## src/rtl/hazard_ctrl_unit.sv

```systemverilog
// ============================================================================
// hazard_ctrl_unit
// ----------------------------------------------------------------------------
// Hazard controller for the 5-stage (F/D/E/M/W) RISC-V pipeline.
//   * Operand forwarding selects for both E-stage operands (M beats W).
//   * Load-use stall: holds F/D and bubbles E for one cycle.
//   * Taken-branch flush: bubbles D and E for one cycle.
//   * Multi-cycle op (MUL/DIV) FSM: holds F/D/E and bubbles M for MC_LAT-1
//     cycles, starting combinationally in the cycle the op is first in E.
//
// Optional feature macro: HAZ_PERF_CNT_EN
//   When defined, adds saturating performance counters StallCycles and
//   FlushEvents (CNT_W bits each).
//
// Parameters:
//   REG_AW  register address width (x0 is hard-zero, never forwarded)
//   MC_LAT  total cycles a multi-cycle op occupies E (>= 1)
//   CNT_W   performance counter width (HAZ_PERF_CNT_EN only)
//
// Ports:
//   clk, rst                       clock, asynchronous active-high reset
//   RegWrite_M/W, Rd_M/W           writeback enable / destination in M, W
//   Rd_E, RS1_E, RS2_E             destination / sources in E
//   RS1_D, RS2_D                   sources in D
//   Load_E, PCSrc_E, MultiCycle_E  E-stage load / taken branch / multi-cycle
//   ForwardAE, ForwardBE           00 regfile, 10 from M, 01 from W
//   Stall_F/D/E                    hold pipeline register
//   Flush_D/E/M                    insert bubble
//   Busy                           FSM is in MC_BUSY (registered)
//   StallCycles, FlushEvents       perf counters (HAZ_PERF_CNT_EN only)
// ============================================================================
module hazard_ctrl_unit #(
    parameter int REG_AW = 5,
    parameter int MC_LAT = 4,
    parameter int CNT_W  = 16
) (
    input  logic              clk,
    input  logic              rst,
    input  logic              RegWrite_M,
    input  logic              RegWrite_W,
    input  logic [REG_AW-1:0] Rd_M,
    input  logic [REG_AW-1:0] Rd_W,
    input  logic [REG_AW-1:0] Rd_E,
    input  logic [REG_AW-1:0] RS1_E,
    input  logic [REG_AW-1:0] RS2_E,
    input  logic [REG_AW-1:0] RS1_D,
    input  logic [REG_AW-1:0] RS2_D,
    input  logic              Load_E,
    input  logic              PCSrc_E,
    input  logic              MultiCycle_E,
    output logic [1:0]        ForwardAE,
    output logic [1:0]        ForwardBE,
    output logic              Stall_F,
    output logic              Stall_D,
    output logic              Stall_E,
    output logic              Flush_D,
    output logic              Flush_E,
    output logic              Flush_M,
`ifdef HAZ_PERF_CNT_EN
    output logic [CNT_W-1:0]  StallCycles,
    output logic [CNT_W-1:0]  FlushEvents,
`endif
    output logic              Busy
);

    localparam int CW = $clog2(MC_LAT) + 1;
    // Cycles spent in MC_BUSY while still stalling; unused when MC_LAT == 1.
    localparam logic [CW-1:0] CNT_INIT = (MC_LAT > 1) ? CW'(MC_LAT - 2) : '0;

    typedef enum logic {IDLE, MC_BUSY} state_t;

    state_t        state, state_nxt;
    logic [CW-1:0] cnt, cnt_nxt;

    logic idle;
    logic mc_start;
    logic mc_stall;
    logic branch;
    logic load_use;

    // ------------------------------------------------------------------
    // State register
    // ------------------------------------------------------------------
    // NOTE: sequential state uses non-blocking assignments so every register
    // samples pre-edge values regardless of statement order.
    always_ff @(posedge clk or posedge rst) begin
        if (rst) begin
            state <= IDLE;
            cnt   <= '0;
        end else begin
            state <= state_nxt;
            cnt   <= cnt_nxt;
        end
    end

    assign Busy = (state == MC_BUSY);

    // ------------------------------------------------------------------
    // Next-state logic
    // ------------------------------------------------------------------
    // NOTE: every signal written here gets a default first so no path can
    // leave it unassigned and infer a latch.
    always_comb begin
        state_nxt = state;
        cnt_nxt   = cnt;
        case (state)
            IDLE: begin
                if (mc_start) begin
                    state_nxt = MC_BUSY;
                    cnt_nxt   = CNT_INIT;
                end
            end
            MC_BUSY: begin
                if (cnt != '0) begin
                    cnt_nxt = cnt - 1'b1;
                end else begin
                    state_nxt = IDLE;
                end
            end
            default: state_nxt = IDLE;
        endcase
    end

    // ------------------------------------------------------------------
    // Output logic
    // ------------------------------------------------------------------
    function automatic logic [1:0] fwd_sel(input logic [REG_AW-1:0] rs);
        if (RegWrite_M && (Rd_M != '0) && (Rd_M == rs))
            return 2'b10;
        else if (RegWrite_W && (Rd_W != '0) && (Rd_W == rs))
            return 2'b01;
        else
            return 2'b00;
    endfunction

    always_comb begin
        idle     = (state == IDLE);
        // The start cycle stalls before the FSM has left IDLE.
        mc_start = idle && MultiCycle_E && (MC_LAT > 1);
        mc_stall = mc_start || (Busy && (cnt != '0));
        // A multi-cycle op in E masks branch and load-use, even when
        // MC_LAT == 1 and no stall is raised.
        branch   = idle && !MultiCycle_E && PCSrc_E;
        load_use = idle && !MultiCycle_E && !PCSrc_E && Load_E &&
                   (Rd_E != '0) && ((Rd_E == RS1_D) || (Rd_E == RS2_D));

        ForwardAE = 2'b00;
        ForwardBE = 2'b00;
        Stall_F   = 1'b0;
        Stall_D   = 1'b0;
        Stall_E   = 1'b0;
        Flush_D   = 1'b0;
        Flush_E   = 1'b0;
        Flush_M   = 1'b0;
        // Reset gates every combinational output, so an abort mid-stall
        // leaves no residual pulse.
        if (!rst) begin
            ForwardAE = fwd_sel(RS1_E);
            ForwardBE = fwd_sel(RS2_E);
            Stall_F   = mc_stall || load_use;
            Stall_D   = mc_stall || load_use;
            Stall_E   = mc_stall;
            Flush_D   = branch;
            Flush_E   = branch || load_use;
            Flush_M   = mc_stall;
        end
    end

`ifdef HAZ_PERF_CNT_EN
    // ------------------------------------------------------------------
    // Saturating performance counters
    // ------------------------------------------------------------------
    always_ff @(posedge clk or posedge rst) begin
        if (rst) begin
            StallCycles <= '0;
            FlushEvents <= '0;
        end else begin
            if (Stall_F && (StallCycles != '1))
                StallCycles <= StallCycles + CNT_W'(1);
            if ((Flush_D || Flush_E) && (FlushEvents != '1))
                FlushEvents <= FlushEvents + CNT_W'(1);
        end
    end
`endif

endmodule

```

## config.mk

```make
export PLATFORM = ihp-sg13g2
export DESIGN_NAME = hazard_ctrl_unit
export DESIGN_NICKNAME = d
export VERILOG_FILES = /design/src/rtl/hazard_ctrl_unit.sv
export SDC_FILE = /design/constraint.sdc
export NUM_CORES = 1
export LEC_CHECK = 0
export BUFFER_PORTS_ARGS = -buffer_cell sg13g2_buf_2
export CAP_MARGIN = 15
export CORE_AREA = 18 18 81 84
export CTS_CLUSTER_SIZE = 8
export DETAILED_ROUTE_END_ITERATION = 8
export DIE_AREA = 0 0 99 102
export GPL_ROUTABILITY_DRIVEN = 1
export PLACE_DENSITY_LB_ADDON = 0.3
export SLEW_MARGIN = 20
export SYNTH_ARGS = -nofsm -noshare
export SYNTH_HDL_FRONTEND = slang
export SYNTH_SLANG_ARGS = --single-unit
```

## constraint.sdc

```tcl
create_clock -name clk -period 1.49 [get_ports clk]
set_clock_uncertainty 0.05 [all_clocks]
set_input_delay 0.2235 -clock clk [delete_from_list [all_inputs] [get_ports clk]]
set_output_delay 0.2235 -clock clk [all_outputs]
set_load 0.03 [all_outputs]
```

==> results of run 1 <==
[placed cells by master, fill, tap and decap left out]
cell      Yosys  layout
mux2_1        1       1
nor2_1        5       5
a21oi_1       2       2
nor4_1        4       4
and2_1        2       2
a22oi_1       1       1
or4_1         1       1
o21ai_1       3       3
nor2b_1       2       2
nor3_1        8       8
nand2_1       4       4
dfrbpq_1      4       4
xor2_1       20      20
buf_2         0      55
nand3_1       5       5
xnor2_1      10      10
inv_1         5       5
nand2b_1      3       3
nand4_1       1       1
[flip-flops by register name, summed over array words and instances, names as in the netlist]
name  count
Busy      1
cnt       3
[worst register-to-register path: cells and delay by family (launching register included)]
| kind | cells | stage delay, ns |
|---|---|---|
| flip-flops | 1 | 0.23 |
| AND/OR/NAND/NOR | 1 | 0.15 |
| multiplexers | 1 | 0.15 |
| AO/OA/AOI/OAI | 1 | 0.12 |
[report_power, final]
group          switching (mW)  internal, mW  total [mW]
Clock                  0.0263        0.0392      0.0657
Combinational           0.157         0.129       0.286
Sequential             0.0213         0.201       0.222
Total                   0.205         0.369       0.574
[kinds of logic (layout without fill, tap and decap cells)]
kind of cell,after synthesis,after routing,synth area share (%)
XOR/XNOR,30,30,41.0
AND/OR/NAND/NOR,35,35,29.7
AO/OA/AOI/OAI,6,6,5.29
buffers and inverters,7,60,3.93
multiplexers,1,1,1.71
flip-flops,4,4,18.4
[routing by layer]
layer   routed length [um]  up-vias  track usage [%]
Metal1                   -      389                -
Metal2                1890      309             11.3
Metal5                   0        -                0
Metal3                1400        4             7.40
Metal4                   5        0                0
[through the flow]
stage / instance area (um^2) / utilization [%] / hold WS [ns] / power [mW]
floorplan: 1060 / - / 0.215 / 0.400
global placement: 1520 / 37.9 / 0.225 / 0.502
detailed placement: 1520 / 37.9 / 0.242 / 0.512
CTS: 1550 / 38.6 / 0.251 / 0.578
global route: 1550 / 38.6 / 0.284 / 0.615
finish: 1550 / 38.6 / 0.245 / 0.574
[final cells by class]
type	count	area, um^2
Fill cell	269	2460
Multi-Input combinational cell	72	826
Timing Repair Buffer	52	472
Sequential cell	4	196
Clock buffer	3	27.2
Inverter	5	27.2
[worst max path at each step]
stage / start / endpoint / slack, ns / cells after the start
5_1_grt: Busy / Stall_D / 0.12 / 4
3_5_place_dp: Rd_M[4] / ForwardAE[0] / 0.23 / 6
4_1_cts: Busy / Stall_D / 0.21 / 4
3_3_place_gp: Rd_M[4] / ForwardBE[0] / 0.26 / 6
6_report: Busy / Stall_D / 0.23 / 4
2_1_floorplan: Busy / Stall_F / 0.12 / 4
==> flow_summary_export.csv, run 1 <==
group,metric,value,unit
yosys,yosysWarnings,1,
routing,firstDrtPassIters,2,
layout,n_antenna_cell,0,
layout,stdcell_count,136,
yosys,synthCells,83,
layout,drive_gt1_share,40.4,%
place,globalplace.congestion,0.565,
clock_network,cts_setup_buffers,0,
worst_hold_path,min_from,"cnt[2]",
setup_path,worst-setup-path-type,"reg2out",
yosys,synthTopCellsByCount,"xor2_1 (20), xnor2_1 (10), nor3_1 (8)",
floorplanning,die-area,10100,um^2
place,dp_hpwl,3020,um
setup_path,slowest_stage,"dfrbpq_1",
worst_hold_path,whs_path_depth,2,
routing,ant_nets,0,
setup_path,crit_arrival,0.99,ns
clock_network,cts_repair_resize_count,0,
routing,post-route-drc-count,0,
worst_hold_path,worstHoldEndpoint,"cnt[2]",
clock_network,cts_max_level,1,
pwr,power.density,371,nW/um^2
clock_network,cts_sinks,4,
clock_network,numCtsBuffers,3,
floorplanning,die_h,102,um
floorplanning,rows,17,
global_routing,antenna_found_initial,0,
setup_path,critPathMaxFanout,6,
sta,period_share,84.8,%
yosys,netlist_area,1060,um^2
global_routing,grt_pass1_vias,774,
sta,rsz0062_at_grt,"false",
floorplanning,initial_core_util,26.5,%
routing,totalWireLength,3290,um
clock_network,max-clock-path-buffers,2,
job,cap_violations,0,
global_routing,overflow,0,
global_routing,grt_max_degree,9,
clock_network,cts_hold_repair.buffers,0,
yosys,synth_most_common_cell,"xor2_1",
yosys,synthFlopType,"dfrbpq_1",
floorplanning,taps,0,
setup_path,r2r_cells,3,
setup_path,worstPathRequired,1.22,ns
yosys,synth.area.top_cells,"xor2_1 (27%), dfrbpq_1 (18%), xnor2_1 (14%)",
setup_path,cp_top_family,"simple AND/OR/NAND/NOR gates",
sta,period_minus_slack,1.26,ns
routing,viasPerCell,5.16,
yosys,synth_sequential_area_ratio,18.4,%
run_status,status,"finished clean",
routing,drt_iter0_drc,37,
yosys,synth_top_cell_area_share,27.3,%
yosys,synth_cell_types,19,
sta,hold_violations,0,
place,place_ws,0.229,ns
pwr,power.leakage,160,nW
setup_path,cp-end-kind,"output port",
sta,fmax,792,MHz
sta,drv_fanout,0,
clock_network,clk_pin_slew_worst_paths,0.03,ns
worst_hold_path,min_path_type,"reg2reg",
setup_path,crit_chain,"nor3_1 > nand4_1 > o21ai_1 > buf_2",
yosys,synth_top_area_cell,"xor2_1",
setup_path,startpoint_type,"flip-flop",
routing,num_vias,702,
sta,worstMarginPinSlew,0.194,ns
global_routing,grt_pass1_wl,4980,um
place,dp_cells,133,
setup_path,cp.buffers_inverters,1,
yosys,synth.avg_cell_area,12.8,um^2
place,portBuffers,52,
pwr,ir_drop,2.59,mV
layout,syn_to_final_growth,45.6,%
setup_path,cp_slowest_stage_delay,0.21,ns
floorplanning,io_pins,53,
sta,setup_viol,0,
sta,fin_ws,0.227,ns
routing,wl_per_cell,24.2,um
global_routing,globalRouteTotalUtil,4.59,%
sta,slew_viol_final,0,
sta,relSlewSlack,92.3,%
setup_path,r2r_slack,0.68,ns
setup_path,reg2reg_from,"Busy",
clock_network,tritoncts,"built",
clock_network,clock_latency,0.13,ns
sta,finalSetupTns,0,ns
yosys,synth_nets,125,
yosys,ys_ff_latch,4,
layout,fin_nets,180,
floorplanning,core-area,4010,um^2
floorplanning,die_x,99,um
clock_network,clock-root-buffer,"buf_2",
setup_path,reg2reg_to,"cnt[0]",
(Power assumes the default switching activity.)
==> inputs of run 2 (changes only) <==
Clock period 1.49 ns to 1.1 ns, I/O delays scaled along.
==> run 2 against run 1 <==
Against the previous run: utilization is 5.6 points higher; worst hold slack worse by 0.024 ns; clock power is 52% higher; power is 45% higher; critical path depth is 4 higher; critical endpoint is now ForwardBE[1]; via count is 6.3% higher; final area is 14% higher; first-iteration DRC count is 16% lower; die area stayed put; combinational power is 50% higher; the flow now finishes with violations (setup timing); global-route usage is 0.21 points lower.
==> flow_summary_export.csv, run 2 (synthesis results as in run 1) <==
group,metric,value,unit
layout,largest_register_ffs,3,
routing,wl_per_cell,23.6,um
layout,fin_nets,187,
sta,period_minus_slack,1.18,ns
setup_path,critPathMaxFanout,3,
routing,ant_nets,0,
clock_network,cts_hold_repair.buffers,0,
run_status,violations,"setup timing",
worst_hold_path,worstHoldEndpoint,"Busy",
clock_network,numCtsBuffers,3,
worst_hold_path,whs_path_depth,3,
layout,final_common_cell,"buf_2",
sta,hold_violations,0,
sta,period_share,107,%
routing,post-route-drc-count,0,
floorplanning,rows,17,
setup_path,crit_arrival,0.96,ns
setup_path,startpoint_type,"primary input",
routing,totalWireLength,3390,um
worst_hold_path,min_from,"MultiCycle_E",
global_routing,grt_pass1_vias,740,
routing,top_layer_used,"Metal4",
floorplanning,taps,0,
routing,metal3_wirelength,1540,um
routing,num_vias,746,
setup_path,reg2reg_from,"Busy",
sta,drv_fanout,0,
floorplanning,die-area,10100,um^2
clock_network,clock-root-buffer,"buf_2",
routing,drt_iter0_drc,31,
layout,regMostFlops,"cnt",
place,globalplace.congestion,0.561,
sta,relSlewSlack,92.6,%
sta,fin_ws,-0.0756,ns
routing,wl_metal2,1810,um
pwr,power.density,472,nW/um^2
setup_path,reg2reg_to,"cnt[0]",
setup_path,worst-setup-path-type,"in2out",
pwr,ir_drop,4.41,mV
layout,layout_common_cells,"buf_2 (51), xor2_1 (20), xnor2_1 (10)",
place,dp_hpwl,2990,um
setup_path,r2r_slack,0.37,ns
floorplanning,io_pins,53,
setup_path,r2r_cells,3,
job,cap_violations,0,
sta,finalSetupTns,-0.179,ns
routing,wl_metal4,41,um
place,dp_cells,136,
layout,fillers,256,
global_routing,antenna_found_initial,0,
floorplanning,initial_core_util,26.5,%
global_routing,overflow,0,
routing,viasPerCell,5.18,
floorplanning,die_h,102,um
sta,rsz0062_at_grt,"true",
floorplanning,die_x,99,um
routing,firstDrtPassIters,4,
floorplanning,core-area,4010,um^2
clock_network,cts_sinks,4,
clock_network,max-clock-path-buffers,2,
layout,drive_gt1_share,43.8,%
sta,worstMarginPinSlew,0.187,ns
place,portBuffers,52,
sta,slew_viol_final,0,
global_routing,globalRouteTotalUtil,4.38,%
sta,setup_viol,4,
clock_network,cts_max_level,1,
setup_path,worstPathRequired,0.88,ns
setup_path,cp-end-kind,"output port",
worst_hold_path,min_path_type,"in2reg",
global_routing,grt_pass1_wl,4730,um
clock_network,clk_pin_slew_worst_paths,0.03,ns
clock_network,tritoncts,"built",
layout,n_antenna_cell,0,
layout,syn_to_final_growth,66.6,%
run_status,status,"finished, violations left",
clock_network,clock_latency,0.14,ns
global_routing,grt_max_degree,8,
sta,fmax,851,MHz
pwr,power.leakage,153,nW
layout,stdcell_count,144,
## run 2: layer usage
metal,track usage [%],up-vias
Metal1,-,401
Metal2,10.8,334
Metal3,7.06,11
Metal4,0,0
Metal5,0,-
## run 2: power by group
group / internal [mW] / switching [mW] / total, mW
logic: 0.205 / 0.224 / 0.429
clock network: 0.0633 / 0.0367 / 0.100
registers: 0.276 / 0.0308 / 0.306
## run 2: how the worst max path moves through the flow
stage	slack, ns	to	cells after the start	start
finish	-0.08	ForwardBE[1]	8	Rd_M[3]
global route	-0.14	ForwardBE[1]	8	Rd_M[3]
floorplan	-0.08	Stall_F	4	Busy
CTS	-0.06	ForwardBE[0]	6	Rd_M[4]
global placement	-0.03	ForwardBE[0]	6	Rd_M[4]
detailed placement	-0.06	ForwardBE[0]	6	Rd_M[4]
## run 2: critical path, cell delays in order
cell	delay (ns)
buf_16	0.05
buf_1	0.07
xnor2_1	0.09
nand3_1	0.12
nor4_2	0.18
buf_1	0.10
and2_1	0.10
buf_8	0.08
## run 2: metrics by stage
stage	utilization [%]	hold WS (ns)	power (mW)	setup slack (ns)	area [um^2]
final	44.2	0.220	0.836	-0.0756	1770
after global routing	44.2	0.222	0.884	-0.140	1770
after CTS	39.7	0.211	0.811	-0.0583	1590
after detailed placement	38.7	0.236	0.700	-0.0564	1550
after global placement	38.7	0.225	0.690	-0.0265	1550
after floorplan	-	0.215	0.550	-0.0786	1070
## run 2: cell type report
class | count | area [um^2] | share of cell area (%)
Inverter | 5 | 27.2 | 1.54
Timing Repair Buffer | 59 | 640 | 36.2
Multi-Input combinational cell | 72 | 871 | 49.2
Clock buffer | 4 | 34.5 | 1.95
Sequential cell | 4 | 198 | 11.2
## run 2: repair_timing
action | 4_1_cts | 5_1_grt
pin swaps | 0 | 7
gates resized for setup | 1 | 13
endpoints found under the setup margin | 5 | 9
setup buffers | 0 | 4
==> inputs of run 3 (changes only) <==
Settings changed: CORE_AREA 18 18 81 84 to 25 25 88 91, DIE_AREA 0 0 99 102 to 0 0 113 116, GPL_ROUTABILITY_DRIVEN 1 to 0.
==> run 3 against run 2 <==
Against the previous run: the flow still finishes with violations (setup timing); first-iteration DRC count is 23% lower; largest cell class unchanged; final area is 1.0% higher; die area is 30% higher; non-clock buffer count is 1 higher; combinational power is 2% higher; maximum frequency is 4.1% higher; clock power is 5% higher; critical path depth is 1 lower.
==> flow_summary_export.csv, run 3 (synthesis results as in run 1) <==
group,metric,value,unit
setup_path,r2r_slack,0.35,ns
clock_network,numCtsBuffers,3,
setup_path,r2r_cells,3,
sta,period_share,103,%
routing,firstDrtPassIters,4,
pwr,ir_drop,8.07,mV
layout,stdcell_count,145,
clock_network,clock-root-buffer,"buf_2",
setup_path,worst-setup-path-type,"in2out",
floorplanning,initial_core_util,26.5,%
layout,regMostFlops,"cnt",
global_routing,grt_pass1_vias,806,
layout,utilization,44.6,%
floorplanning,rows,17,
routing,metal3_wirelength,1810,um
place,dp_cells,137,
setup_path,slowest_stage,"nor4_2",
sta,drv_fanout,0,
layout,largest_register_ffs,3,
pwr,power.leakage,149,nW
floorplanning,die-area,13100,um^2
global_routing,grt_pass1_wl,5180,um
job,cap_violations,0,
run_status,status,"finished, violations left",
routing,post-route-drc-count,0,
layout,multi_input_area,875,um^2
routing,wl_metal2,1940,um
clock_network,cts_sinks,4,
setup_path,critPathMaxFanout,3,
global_routing,grt_max_degree,7,
layout,syn_to_final_growth,68.3,%
setup_path,startpoint_type,"primary input",
routing,wl_metal4,43,um
layout,register_area,198,um^2
layout,fin_nets,188,
global_routing,antenna_found_initial,0,
sta,worstMarginPinSlew,0.159,ns
sta,hold_violations,0,
floorplanning,die_x,113,um
pwr,power.total,843,uW
sta,rsz0062_at_grt,"true",
routing,totalWireLength,3790,um
place,place_ws,-0.0272,ns
place,portBuffers,52,
sta,slew_viol_final,0,
place,dpl_cell_area,1560,um^2
setup_path,cp-end-kind,"output port",
global_routing,globalRouteTotalUtil,3.69,%
layout,layout_common_cells,"buf_2 (49), xor2_1 (20), xnor2_1 (10)",
floorplanning,die_h,116,um
setup_path,worstPathRequired,0.88,ns
setup_path,crit_arrival,0.91,ns
routing,num_vias,719,
clock_network,max-clock-path-buffers,2,
sta,fin_ws,-0.0297,ns
floorplanning,io_pins,53,
routing,drt_iter0_drc,24,
setup_path,crit_chain,"buf_2 > xnor2_1 > nand3_1 > nor4_2 > buf_1 > and2_1 > buf_8",
sta,relSlewSlack,93.6,%
routing,wl_per_cell,26.2,um
clock_network,cts_max_level,1,
clock_network,tritoncts,"built",
clock_network,clk_pin_slew_worst_paths,0.03,ns
global_routing,overflow,0,
layout,drive_gt1_share,43.4,%
sta,setup_viol,2,
layout,n_antenna_cell,0,
layout,fillers,261,
sta,fmax,885,MHz
setup_path,cp_slowest_stage_delay,0.19,ns
layout,final_common_cell,"buf_2",
sta,period_minus_slack,1.13,ns
layout,postLayoutCellArea,1790,um^2
run_status,violations,"setup timing",
worst_hold_path,whs_path_depth,3,
worst_hold_path,min_path_type,"in2reg",
clock_network,cts_hold_repair.buffers,0,
clock_network,clock_latency,0.14,ns
place,dp_hpwl,3310,um
routing,top_layer_used,"Metal4",
routing,ant_nets,0,
routing,viasPerCell,4.96,
pwr,power.density,471,nW/um^2
floorplanning,core-area,4010,um^2
floorplanning,taps,0,
run 3: cell count changes in the layout (fill, tap and decap cells not counted):
cell	change
buf_1	+1
buf_16	-1
buf_2	-2
buf_8	+3
nor2b_1	+1
nor2b_2	-1
nor3_1	-1
nor3_2	+1
run 3: power breakdown:
part / internal (mW) / switching, mW
Clock: 0.0634 / 0.0413
Combinational: 0.207 / 0.231
Sequential: 0.275 / 0.0246
Total: 0.546 / 0.297
run 3: metal layers:
| metal | vias to the layer above | track usage [%] |
|---|---|---|
| Metal1 | 404 | - |
| Metal2 | 311 | 7.98 |
| Metal3 | 4 | 6.83 |
| Metal4 | 0 | 0 |
| Metal5 | - | 0 |
run 3: area by class of cell:
class                   instances  area share (%)
repair buffers                 60            36.6
multi-input cells              72            48.9
clock buffers                   4            1.93
flip-flops and latches          4            11.1
inverters                       5            1.52
run 3: through the flow:
step	hold WS, ns	setup TNS [ns]
2_1_floorplan	0.215	-0.0786
4_1_cts	0.204	-0.0738
6_report	0.215	-0.0464
5_1_grt	0.228	-0.490
3_3_place_gp	0.230	-0.0516
3_5_place_dp	0.236	-0.0696
run 3: worst paths after layout:
kind / start / endpoint
worst min-delay path: MultiCycle_E / Busy
worst min register to register: cnt[2] / cnt[2]
worst max-delay path: Rd_M[3] / ForwardBE[1]
max in group asynchronous: rst / cnt[2]
worst max register to register: Busy / cnt[0]
min in group asynchronous: rst / Busy
run 3: worst max-delay path: cells and delay by family:
family / cells / cell delay, ns
XOR/XNOR: 1 / 0.09
buffers and inverters: 3 / 0.26
AND/OR/NAND/NOR: 3 / 0.39
run 3: what timing repair did:
item	4_1_cts	5_1_grt
pin swaps	2	7
gates resized for setup	2	14
setup endpoints to repair	6	9
setup buffers	0	4
hold endpoints to repair	0	0
